## src/rtl/rl_fifo_ctrl_1r1w.sv

```systemverilog
// Circular-buffer controller for an external 1R1W RAM with registered read.
// Flags and error pulses are registered; accept decisions use only the registered flags.
module rl_fifo_ctrl_1r1w #(
  parameter int ABITS  = 4,
  parameter int DBITS  = 32,
  parameter int AF_LVL = 2**ABITS - 2,
  parameter int AE_LVL = 2
) (
  input  logic                   clk,
  input  logic                   rst,
  input  logic                   clr,
  input  logic                   push,
  input  logic [DBITS-1:0]       push_data,
  input  logic                   pop,
  output logic [DBITS-1:0]       pop_data,
  output logic                   pop_valid,
  output logic                   full,
  output logic                   empty,
  output logic                   almost_full,
  output logic                   almost_empty,
  output logic [ABITS:0]         count,
  output logic                   overflow,
  output logic                   underflow,
  output logic [ABITS-1:0]       ram_waddr,
  output logic [DBITS-1:0]       ram_din,
  output logic                   ram_we,
  output logic [(DBITS+7)/8-1:0] ram_be,
  output logic [ABITS-1:0]       ram_raddr,
  output logic                   ram_re,
  input  logic [DBITS-1:0]       ram_dout
);

  localparam logic [ABITS:0] DEPTH_C = {1'b1, {ABITS{1'b0}}};
  localparam logic [ABITS:0] AF_C    = (ABITS+1)'(AF_LVL);
  localparam logic [ABITS:0] AE_C    = (ABITS+1)'(AE_LVL);
  localparam logic           AF_RST  = (AF_LVL == 0);
  localparam logic           AE_RST  = (AE_LVL >= 0);

  logic [ABITS:0] wptr_q, wptr_d;
  logic [ABITS:0] rptr_q, rptr_d;
  logic [ABITS:0] count_q, count_d;
  logic           full_q, full_d;
  logic           empty_q, empty_d;
  logic           af_q, af_d;
  logic           ae_q, ae_d;
  logic           pop_valid_q, pop_valid_d;
  logic           overflow_q, overflow_d;
  logic           underflow_q, underflow_d;
  logic           push_ok;
  logic           pop_ok;

  // No bypass: a push into an empty FIFO only becomes poppable next cycle.
  assign push_ok = push & ~full_q & ~clr;
  assign pop_ok  = pop & ~empty_q & ~clr;

  always_comb begin
    wptr_d      = wptr_q + {{ABITS{1'b0}}, push_ok};
    rptr_d      = rptr_q + {{ABITS{1'b0}}, pop_ok};
    count_d     = count_q + {{ABITS{1'b0}}, push_ok} - {{ABITS{1'b0}}, pop_ok};
    pop_valid_d = pop_ok;
    overflow_d  = push & full_q & ~clr;
    underflow_d = pop & empty_q & ~clr;
    if (clr) begin
      wptr_d  = '0;
      rptr_d  = '0;
      count_d = '0;
    end
    full_d  = (count_d == DEPTH_C);
    empty_d = (count_d == '0);
    af_d    = (count_d >= AF_C);
    ae_d    = (count_d <= AE_C);
  end

  always_ff @(posedge clk or posedge rst) begin
    if (rst) begin
      wptr_q      <= '0;
      rptr_q      <= '0;
      count_q     <= '0;
      full_q      <= 1'b0;
      empty_q     <= 1'b1;
      af_q        <= AF_RST;
      ae_q        <= AE_RST;
      pop_valid_q <= 1'b0;
      overflow_q  <= 1'b0;
      underflow_q <= 1'b0;
    end else begin
      wptr_q      <= wptr_d;
      rptr_q      <= rptr_d;
      count_q     <= count_d;
      full_q      <= full_d;
      empty_q     <= empty_d;
      af_q        <= af_d;
      ae_q        <= ae_d;
      pop_valid_q <= pop_valid_d;
      overflow_q  <= overflow_d;
      underflow_q <= underflow_d;
    end
  end

  assign ram_we       = push_ok;
  assign ram_waddr    = wptr_q[ABITS-1:0];
  assign ram_din      = push_data;
  assign ram_be       = '1;
  assign ram_re       = pop_ok;
  assign ram_raddr    = rptr_q[ABITS-1:0];

  assign pop_data     = ram_dout;
  assign pop_valid    = pop_valid_q;
  assign full         = full_q;
  assign empty        = empty_q;
  assign almost_full  = af_q;
  assign almost_empty = ae_q;
  assign count        = count_q;
  assign overflow     = overflow_q;
  assign underflow    = underflow_q;

endmodule

```

## config.mk

```make
export PLATFORM = asap7
export DESIGN_NAME = rl_fifo_ctrl_1r1w
export DESIGN_NICKNAME = d
export VERILOG_FILES = /design/src/rtl/rl_fifo_ctrl_1r1w.sv
export SDC_FILE = /design/constraint.sdc
export NUM_CORES = 1
export LEC_CHECK = 0
export ABC_AREA = 1
export BUFFER_PORTS_ARGS = -buffer_cell BUFx2_ASAP7_75t_R
export CAP_MARGIN = 20
export CORE_UTILIZATION = 30
export CORNER = WC
export CTS_BUF_LIST = BUFx4_ASAP7_75t_R BUFx8_ASAP7_75t_R
export DETAILED_ROUTE_END_ITERATION = 10
export GPL_TIMING_DRIVEN = 1
export PLACE_DENSITY = 0.67
export SLEW_MARGIN = 30
export SYNTH_ARGS = -nofsm -noshare
export SYNTH_HDL_FRONTEND = slang
export SYNTH_SLANG_ARGS = --single-unit
```

## constraint.sdc

```tcl
# times in ps, capacitances in fF
create_clock -name clk -period 730 [get_ports clk]
set_input_delay 0 -clock clk [delete_from_list [all_inputs] [get_ports clk]]
set_output_delay 0 -clock clk [all_outputs]
set_load 3 [all_outputs]
```

; ---- After elaboration in Yosys (flattened, before gate mapping)
; Index checks and enable logic that the tools add are counted.
[word_totals]
mem_bits_ro = 0
ramBits = 0
out_inout_bits = 90
input_bits = 69
latchBits = 0
wordCells = 32
n_memories = 0
reg_bits = 22
[classes]
div_mod_pow = 0
mux = 3
shift = 0
bitwise = 11
n_eq_ne = 1
reduce_logical = 1
order_cmp = 2
mul = 0
n_addsub = 4
[ops]
columns = operator, count
row1 = 5-bit by 1-bit adder with 5-bit output, 3
row2 = 5-bit two-way mux, 3
row3 = 1-bit AND, 8
row4 = "5-bit equality test, second input constant", 1
row5 = "5-bit by 4-bit greater-or-equal comparator with 1-bit output, second input constant", 1
row6 = "5-bit by 2-bit <= comparator with 1-bit output, second input constant", 1
row7 = 5-bit logical NOT, 1
row8 = 5-bit by 1-bit subtractor with 5-bit output, 1
row9 = 1-bit inverter, 3

; ---- Longest topological paths before layout
; Gate-level depths: netlist of the first run.
[depth]
word_depth = 7
depth_mapped = 15
depth_no_buf = 14

; ---- Least setup slack after synthesis of the first run
; No wires, ideal clock.
[synth_timing]
path_type = reg2reg
start = register full_q, in the netlist full
end = register empty_q, in the netlist empty
path_stages_with_launch = 15
required_ps = 691.7
path_slack_ps = 196.7
setup_time_ps = 38.3
n_path_buf = 0
t_arrival_ps = 495.0
synth_period_minus_slack_ps = 533.3
path_cell_list = DFFASRHQNx1 -> NAND2x1 -> INVx1 -> NOR2x2 -> INVx4 -> AO21x2 -> INVx1 -> FAx1 -> INVx1 -> NAND2x1 -> OA21x2 -> OA21x2 -> NAND2x2 -> INVx1 -> NOR3x1
[synth_between]
elab_chain_len = 7
[synth_lines]
columns = element, line
row1 = "start, declared", 42  ; logic full_q, full_d;
row2 = "start signal, assigned", 90  ; full_q <= full_d;
row3 = 1-bit inverter, 53  ; assign push_ok = push & ~full_q & ~clr;
row4 = 1-bit AND (2 in series), 53
row5 = 5-bit by 1-bit adder with 5-bit output, 59  ; count_d = count_q + {{ABITS{1'b0}}, push_ok} - {{ABITS{1'b0}}, pop_ok};
row6 = 5-bit by 1-bit subtractor with 5-bit output, 59
row7 = 5-bit two-way mux, 63  ; if (clr) begin
row8 = net count_d[4], 41  ; logic [ABITS:0] count_q, count_d;
row9 = 5-bit logical NOT, 69  ; empty_d = (count_d == '0);
row10 = net empty_d, 43  ; logic empty_q, empty_d;
row11 = "end signal, assigned", 91  ; empty_q <= empty_d;
row12 = "end, declared", 43
; The timed path passes the listed nets, and every way through them passes these cells.

; ---- Final worst setup path of the first run
; Same ends and word-level chain as after synthesis.

==> impl_summary.txt, run 1 <==
----------------------------------------------------
[Worst setup path]
  Reg-to-reg setup timing slack ... 181 ps
  CP Capture Type ... flip-flop
  Startpoint kind of the worst setup timing path ... flip-flop
  Data required time at the worst endpoint ... 779 ps
  RR Endpoint ... empty
  Worst reg2reg startpoint ... full
  Length in cells of the worst reg-to-reg path ... 14
  Worst Path Arrival ... 597 ps
  Highest net fanout along the worst path ... 4
  Type of the worst setup path ... flip-flop to flip-flop

[Routing]
  Post-detailed-routing wire length ... 315 um
  Number of vias per cell ... 5.08
  Iteration-0 DRC count of the detailed router ... 26
  Vias after detailed routing ... 1,199
  Drt pass-1 iters ... 2
  Number of nets with antenna violations after routing ... 0
  Remaining DRCs ... 0
  Routed length per instance ... 1.33 um

[Cells and area]
  Final Instance Count excl. Fillers ... 236
  # fillers ... 341
  Most common cell after layout, fill and taps aside ... BUFx2_ASAP7_75t_R
  Relative area change from synthesis to final layout ... 1.18%
  Fraction of layout cells with a size suffix above 1 ... 35.2%
  Number of diodes added for antenna fixing ... 0
  Number of nets in the layout ... 247
  Top library cells by usage in the layout, fill and taps aside ... 33 x BUFx2_ASAP7_75t_R, 30 x INVx1_ASAP7_75t_R, 24 x TIEHIx1_ASAP7_75t_R
  FF/Latch Area ... 7.58 um2
  Area occupied by multi-input gates ... 6.50 um2

[Floorplanning]
  Total I/O pin count ... 159
  Count of standard-cell rows ... 30
  Vertical die dimension ... 10.4 um
  Die area ... 108 um2
  Initial standard-cell utilization of the core ... 31.3%
  Die Width ... 10.4 um
  Area of the core region ... 67.4 um2

[Placed design]
  DP Worst Slack ... 177 ps
  Final RePlAce weighted congestion ... 0.504
  DPL Wire Length ... 248 um
  Inst Count DP ... 226
  Number of buffers inserted by port buffering ... 26

[Yosys]
  Cell Area, Synth ... 21.1 um2
  Number of synthesized register bits ... 20
  Simple-gate share of the synthesized area ... 17.4%
  Total number of yosys warnings ... 1
  Cells after Synth ... 186
  Largest area contributor in the synthesized netlist ... DFFASRHQNx1_ASAP7_75t_R
  Adder-Cell Fraction of Synth Area ... 0.968%
  Main area contributors after synthesis ... DFFASRHQNx1_ASAP7_75t_R 36%, BUFx2_ASAP7_75t_R 24%, INVx1_ASAP7_75t_R 6.2%
  Netlist cell types ... 27
  Combinational family with the most area after synthesis ... buffers and inverters
  Part of the Yosys area used for sequential elements ... 35.9%
  Compound-cell area share of the yosys netlist ... 10.1%
  Post-synthesis xor/xnor area fraction ... 2.35%
  Average footprint of a synthesized cell ... 0.113 um2
  Area share of the leading cell type in the synthesized netlist ... 35.9%

[Global route]
  Total GRT Usage ... 3.54%
  Maximum number of pins on one net before global-route repair ... 21
  Global-route wire length before repair ... 491 um
  Vias in the first global route ... 1,086
  Overall overflow remaining after global route ... 0

[Clocking]
  Number of buffers added for setup after CTS ... 0
  CTS root buf ... BUFx4_ASAP7_75t_R
  CTS sink count ... 20
  Number of buffers on the longest clock path ... 2
  CTS buffer count ... 3
  CTS tree ... built
  Clock edge transition at the registers on the reported setup and hold paths ... 35 ps
  Clock latency reported for the late side of the worst-skew pair ... 74 ps
  Number of levels in the clock H-tree ... 1

[STA]
  Final worst path period need ... 549 ps
  Final-report hold violation count ... 0
  Worst path setup slack after routing ... 181 ps
  Final setup viols ... 0
  Period utilisation layout ... 75.2%
  Setup tns final ... 0 ps
  Number of max-slew violations in the final report ... 0
  Measured slew at the worst slew-check pin ... 184 ps
  Final hold slack ... 0.0611 ps
  Unrepaired setup endpoints after global routing ... false
  Maximum frequency from static timing analysis ... 1820 MHz
  Max Clock Skew ... 3.65 ps
  Worst slew slack as a fraction of its limit ... 42.6%

[Power and ir drop]
  P_sw ... 43.4 uW
  Power consumption ... 96.8 uW
  Internal portion of total power ... 53.3 uW
  Static leakage ... 203 nW
  Net switching share of the total power ... 44.8%
  Power per cell area ... 4540 nW/um2
  IR Drop Worst-Case VDD ... 0.000913 V
  Part of the total power dissipated in combinational logic ... 53.5%
  Relative contribution of sequential cells to total power ... 31.8%
  Fraction of power consumed by the clock network ... 14.7%

[Worst hold path]
  Type of the tightest min-delay check ... input port to output pin
  Worst Hold Path EP ... ram_din[25]
  Worst hold path depth ... 0
  Hold path startpoint ... push_data[25]

[Status]
  Run status ... finished, final reports clean

[Job]
  Max-cap violations ... 0

----------------------------------------------------
==> power groups by stage <==
stage / Sequential, mW / Clock (mW) / Combinational [mW]
final: 0.0308 / 0.0142 / 0.0518
after global routing: 0.0313 / 0.0153 / 0.0545
after CTS: 0.0310 / 0.0148 / 0.0524
after detailed placement: 0.0315 / 0 / 0.0519
after global placement: 0.0315 / 0 / 0.0517
after floorplan: 0.0308 / 0 / 0.0517
==> sequential cells by signal, summed over array words and instances, names as in the netlist <==
register and flops:
count 5, rptr_q 4, wptr_q 4, almost_empty 1, almost_full 1, empty 1, full 1, overflow 1
pop_valid 1, underflow 1
==> timing repair <==
item,CTS,global route
resized for setup,0,0
endpoints found under the hold margin,28,0
endpoints found under the setup margin,0,0
hold buffers,6,0
==> per-stage QoR <==
stage / utilization [%] / instance area [um2]
floorplan: - / 22.1
global placement: 30.5 / 20.5
detailed placement: 30.5 / 20.5
CTS: 31.7 / 21.3
global route: 31.7 / 21.3
finish: 31.7 / 21.3
==> cells by family after synthesis <==
family	Yosys count
flops	20
xor+xnor	3
compound gates	20
fa+ha+maj	1
simple gates	36
other cells	1
buf+inv	105
==> how the worst max path moves through the flow <==
| stage | cells past startpoint | endpoint | startpoint | slack (ps) |
|---|---|---|---|---|
| after global placement | 14 | empty | full | 182 |
| after CTS | 14 | empty | full | 178 |
| after global routing | 10 | almost_full | full | 154 |
| after floorplan | 14 | empty | full | 197 |
| final | 14 | empty | full | 181 |
| after detailed placement | 14 | empty | full | 177 |
==> layer usage <==
metal,wire length (um),up-vias,track usage (%)
M5,27,24,2.24
M3,143,51,6.99
M6,4,0,0.837
M1,-,435,-
M7,0,-,0
M4,26,122,0.967
M2,113,567,6.67
==> cells in the mapped netlist (all sizes together) <==
| library cell | instances |
|---|---|
| NOR3 | 2 |
| TIEHI | 1 |
| OR2 | 2 |
| AO21 | 5 |
| FA | 1 |
| NAND3 | 1 |
| OAI21 | 5 |
| NOR2 | 9 |
| AND3 | 7 |
| INV | 35 |
| AND2 | 4 |
| XOR2 | 2 |
| BUF | 70 |
| OR3 | 1 |
| DFFASRHQN | 20 |
| AOI21 | 2 |
| OAI22 | 1 |
| XNOR2 | 1 |
| OA21 | 7 |
| NAND2 | 10 |
==> area by class of cell <==
type	instances	area share, %
Multi-Input combinational cell	60	30.5
Sequential cell	20	35.5
Tie cell	24	4.92
Inverter	35	7.86
Clock buffer	3	1.43
Timing Repair Buffer	33	11.3
Clock inverter	1	0.342
Tap cell	60	8.20
==> worst max-delay path, cell delays in order (launching register included) <==
cell	delay, ps
DFFASRHQNx1_ASAP7_75t_R	101
NAND2x1_ASAP7_75t_R	46
INVx1_ASAP7_75t_R	31
NOR2x2_ASAP7_75t_R	27
INVx4_ASAP7_75t_R	17
AO21x2_ASAP7_75t_R	41
INVx1_ASAP7_75t_R	20
FAx1_ASAP7_75t_R	26
INVx1_ASAP7_75t_R	32
NAND2x1_ASAP7_75t_R	21
OA21x2_ASAP7_75t_R	42
OA21x2_ASAP7_75t_R	42
NAND2x2_ASAP7_75t_R	28
INVx1_ASAP7_75t_R	27
NOR3x1_ASAP7_75t_R	21
No activity file was read; power rests on OpenSTA's default activity.
==> inputs of run 2 (changes only) <==
- ABC_AREA: 1 -> 0
- clock period: 730 -> 510 ps (I/O delays scaled with it)
==> run 2 against run 1 <==
Against the previous run:
- the run now ends with negative setup slack unresolved
- combinational power rose by 68%
- largest cell class unchanged
- die area is 1.7% lower
- sequential share of layout area shrank 1.2 points
==> impl_summary.txt, run 2 <==
----------------------------------------------------
[Floorplanning]
  Count of standard-cell rows ... 30 (unchanged)
  Initial standard-cell utilization of the core ... 30.9% (-0.45 points)
  Die Width ... 10.3 um (-0.84%)
  Vertical die dimension ... 10.3 um (-0.84%)
  Area of the core region ... 66.9 um2 (-0.65%)
  Total I/O pin count ... 159 (unchanged)
  Die area ... 106 um2 (-1.7%)

[Worst setup path]
  Cell occurring most often along the worst timing path ... XNOR2x2_ASAP7_75t_R
  Peak per-stage delay on the critical path ... 110 ps (+9 ps)
  Cell Chain, Critical Path ... NAND2x2 -> XNOR2x2 -> OR3x1 -> INVx2 -> FAx1 -> BUFx3 -> XNOR2x2 -> XNOR2x2 -> NAND2x2 -> AND4x2
  Type of the worst setup path ... flip-flop to flip-flop
  Highest net fanout along the worst path ... 4 (unchanged)
  Data required time at the worst endpoint ... 559 ps (-219 ps)
  Startpoint kind of the worst setup timing path ... flip-flop
  Length in cells of the worst reg-to-reg path ... 10 (-4)
  Critical path's slowest cell ... DFFASRHQNx1_ASAP7_75t_R
  CP Capture Type ... flip-flop
  Worst Path Arrival ... 597 ps (about the same)

[Cells and area]
  Relative area change from synthesis to final layout ... 7.06%
  Final Instance Count excl. Fillers ... 241 (+2.1%)
  Flip-flop count of the largest register, all copies and words added ... 5 (unchanged)
  # fillers ... 349 (+2.3%)
  Most common cell after layout, fill and taps aside ... BUFx2_ASAP7_75t_R
  Number of diodes added for antenna fixing ... 0 (unchanged)
  Fraction of layout cells with a size suffix above 1 ... 44.8% (+9.5 points)
  Top library cells by usage in the layout, fill and taps aside ... 47 x BUFx2_ASAP7_75t_R, 24 x TIEHIx1_ASAP7_75t_R, 22 x INVx1_ASAP7_75t_R
  Number of nets in the layout ... 252 (+2.0%)

[STA]
  Final-report hold violation count ... 0 (unchanged)
  Measured slew at the worst slew-check pin ... 127 ps (-57.2 ps)
  Max Clock Skew ... 6.31 ps (+2.66 ps)
  Worst slew slack as a fraction of its limit ... 60.5% (+18 points)
  Final worst path period need ... 548 ps (-0.918 ps)
  Period utilisation layout ... 107% (+32 points)
  Worst path setup slack after routing ... -37.7 ps (-219 ps)
  Final setup viols ... 5 (+5)
  Number of max-slew violations in the final report ... 0 (unchanged)
  Unrepaired setup endpoints after global routing ... true
  Maximum frequency from static timing analysis ... 1830 MHz (+0.17%)
  Final hold slack ... 0.0606 ps (-0.000442 ps)
  Setup tns final ... -137 ps (-137 ps)

[Routing]
  Number of nets with antenna violations after routing ... 0 (unchanged)
  Iteration-0 DRC count of the detailed router ... 9 (-65%)
  Routed length per instance ... 1.42 um (+6.3%)
  Vias after detailed routing ... 1,265 (+5.5%)
  Number of vias per cell ... 5.25 (+3.3%)
  Post-detailed-routing wire length ... 342 um (+8.6%)
  Remaining DRCs ... 0 (unchanged)
  Drt pass-1 iters ... 2 (unchanged)

[Global route]
  Overall overflow remaining after global route ... 0 (unchanged)
  Vias in the first global route ... 1,187 (+9.3%)
  Maximum number of pins on one net before global-route repair ... 14 (-33%)
  Total GRT Usage ... 3.97% (+0.43 points)
  Global-route wire length before repair ... 547 um (+11%)

[Power and ir drop]
  IR Drop Worst-Case VDD ... 0.00146 V (+60%)
  Fraction of power consumed by the clock network ... 13.5% (-1.2 points)
  Relative contribution of sequential cells to total power ... 29.5% (-2.3 points)
  Static leakage ... 235 nW (+16%)
  Internal portion of total power ... 90.8 uW (+70%)
  Net switching share of the total power ... 40.2% (-4.6 points)
  P_sw ... 61.2 uW (+41%)
  Power consumption ... 152 uW (+57%)
  Part of the total power dissipated in combinational logic ... 57.0% (+3.5 points)
  Power per cell area ... 6880 nW/um2 (+52%)

[Yosys]
  Area share of the leading cell type in the synthesized netlist ... 36.7% (+0.76 points)
  Cell Area, Synth ... 20.7 um2 (-2.1%)
  Netlist cell types ... 25 (-7.4%)
  Total number of yosys warnings ... 1 (unchanged)
  Proportion of register bits with asynchronous set or reset after synthesis ... 100% (unchanged)
  Dominant synthesized flop cell ... DFFASRHQNx1_ASAP7_75t_R
  Main area contributors after synthesis ... DFFASRHQNx1_ASAP7_75t_R 37%, BUFx2_ASAP7_75t_R 24%, XNOR2x2_ASAP7_75t_R 5.4%
  Cells after Synth ... 177 (-4.8%)
  List of most frequent post-synthesis cells ... 69 x BUFx2_ASAP7_75t_R, 23 x INVx1_ASAP7_75t_R, 20 x DFFASRHQNx1_ASAP7_75t_R
  Largest area contributor in the synthesized netlist ... DFFASRHQNx1_ASAP7_75t_R
  Average footprint of a synthesized cell ... 0.117 um2 (+2.9%)
  Most repeated cell in the gate-level netlist after synthesis ... BUFx2_ASAP7_75t_R
  Part of the Yosys area used for sequential elements ... 36.7% (+0.76 points)
  Number of synthesized register bits ... 20 (unchanged)

[Clocking]
  Clock edge transition at the registers on the reported setup and hold paths ... 32 ps (-3 ps)
  CTS sink count ... 20 (unchanged)
  CTS root buf ... BUFx4_ASAP7_75t_R
  CTS tree ... built
  CTS buffer count ... 3 (unchanged)
  Number of buffers on the longest clock path ... 2 (unchanged)
  Clock latency reported for the late side of the worst-skew pair ... 76 ps (+2 ps)
  Number of levels in the clock H-tree ... 1 (unchanged)

[Job]
  Max-cap violations ... 0 (unchanged)

[Worst hold path]
  Type of the tightest min-delay check ... input port to output pin
  Worst hold path depth ... 0 (unchanged)

[Placed design]
  DP Worst Slack ... -38.7 ps (-216 ps)
  Final RePlAce weighted congestion ... 0.502 (-0.54%)
  Inst Count DP ... 225 (-0.44%)
  Number of buffers inserted by port buffering ... 26 (unchanged)
  DPL Wire Length ... 265 um (+6.9%)

[Status]
  Run status ... finished with violations
  Violations in the final reports ... negative setup slack

----------------------------------------------------
==> run 2: cell count changes after synthesis, moves of 5 or more <==
cell / delta
INVx1_ASAP7_75t_R: -7
OA21x2_ASAP7_75t_R: -7
OR3x1_ASAP7_75t_R: +6
NAND2x1_ASAP7_75t_R: -6
XNOR2x2_ASAP7_75t_R: +7
AND4x2_ASAP7_75t_R: +5
==> run 2: repair_timing <==
| action | CTS | global route |
|---|---|---|
| hold buffers | 10 | 0 |
| endpoints found under the setup margin | 4 | 5 |
| resized for setup | 0 | 1 |
| hold endpoints to repair | 13 | 0 |
| pin swaps | 1 | 8 |
| setup buffers | 0 | 2 |
==> run 2: critical path: cells and delay by family, from the launching register on <==
family	cells	cell delay, ps
fa+ha+maj	1	39
buf+inv	2	58
xor+xnor	3	160
flops	1	110
simple gates	4	155
==> run 2: worst paths after layout <==
path                              startpoint           end  slack, ps
worst max-delay path                   empty          full        -38
worst min-delay path            ram_dout[21]  pop_data[21]       0.06
worst max register to register         empty          full        -38
worst min register to register     wptr_q[1]     wptr_q[2]        110
max in group asynchronous                rst     pop_valid        394
min in group asynchronous                rst      count[1]          1
==> run 2: per-stage QoR <==
stage	instance area, um2	utilization, %
after global placement	20.8	31.1
after global routing	22.1	33.1
final	22.1	33.1
after CTS	21.9	32.8
after floorplan	21.8	-
after detailed placement	20.8	31.1
==> run 2: routing by layer <==
layer  global-route usage, %  wire length, um
M7                         0                0
M6                     0.664                2
M5                      2.06               25
M4                      1.12               35
M3                      7.93              163
M2                      7.94              115
==> run 2: cells by family (layout without fill, tap and decap cells) <==
| group | Yosys count | after routing | share of synthesized area, % |
|---|---|---|---|
| adders and majority gates | 1 | 1 | 0.988 |
| xor gates and xnor gates | 10 | 10 | 7.97 |
| buffers and inverters | 98 | 79 | 32.2 |
| AOI/OAI and AO/OA | 7 | 7 | 3.46 |
| and+or+nand+nor | 40 | 40 | 18.5 |
| other | 1 | 24 | 0.212 |
| DFF | 20 | 20 | 36.7 |
==> run 2: power groups by stage <==
stage               registers [mW]  logic, mW  clock network (mW)
floorplan                   0.0450     0.0781                   0
global placement            0.0457     0.0831                   0
detailed placement          0.0459     0.0833                   0
CTS                         0.0450     0.0855              0.0207
global route                0.0454     0.0914              0.0219
finish                      0.0449     0.0869              0.0205
==> run 2: area by class of cell <==
class,instances,area [um2],share of cell area [%]
Sequential cell,20,7.58,34.3
Multi-Input combinational cell,58,6.50,29.4
Timing Repair Buffer,49,3.60,16.3
Tap cell,60,1.75,7.91
Inverter,26,1.25,5.67
Tie cell,24,1.05,4.75
Clock buffer,3,0.306,1.38
Clock inverter,1,0.0729,0.330
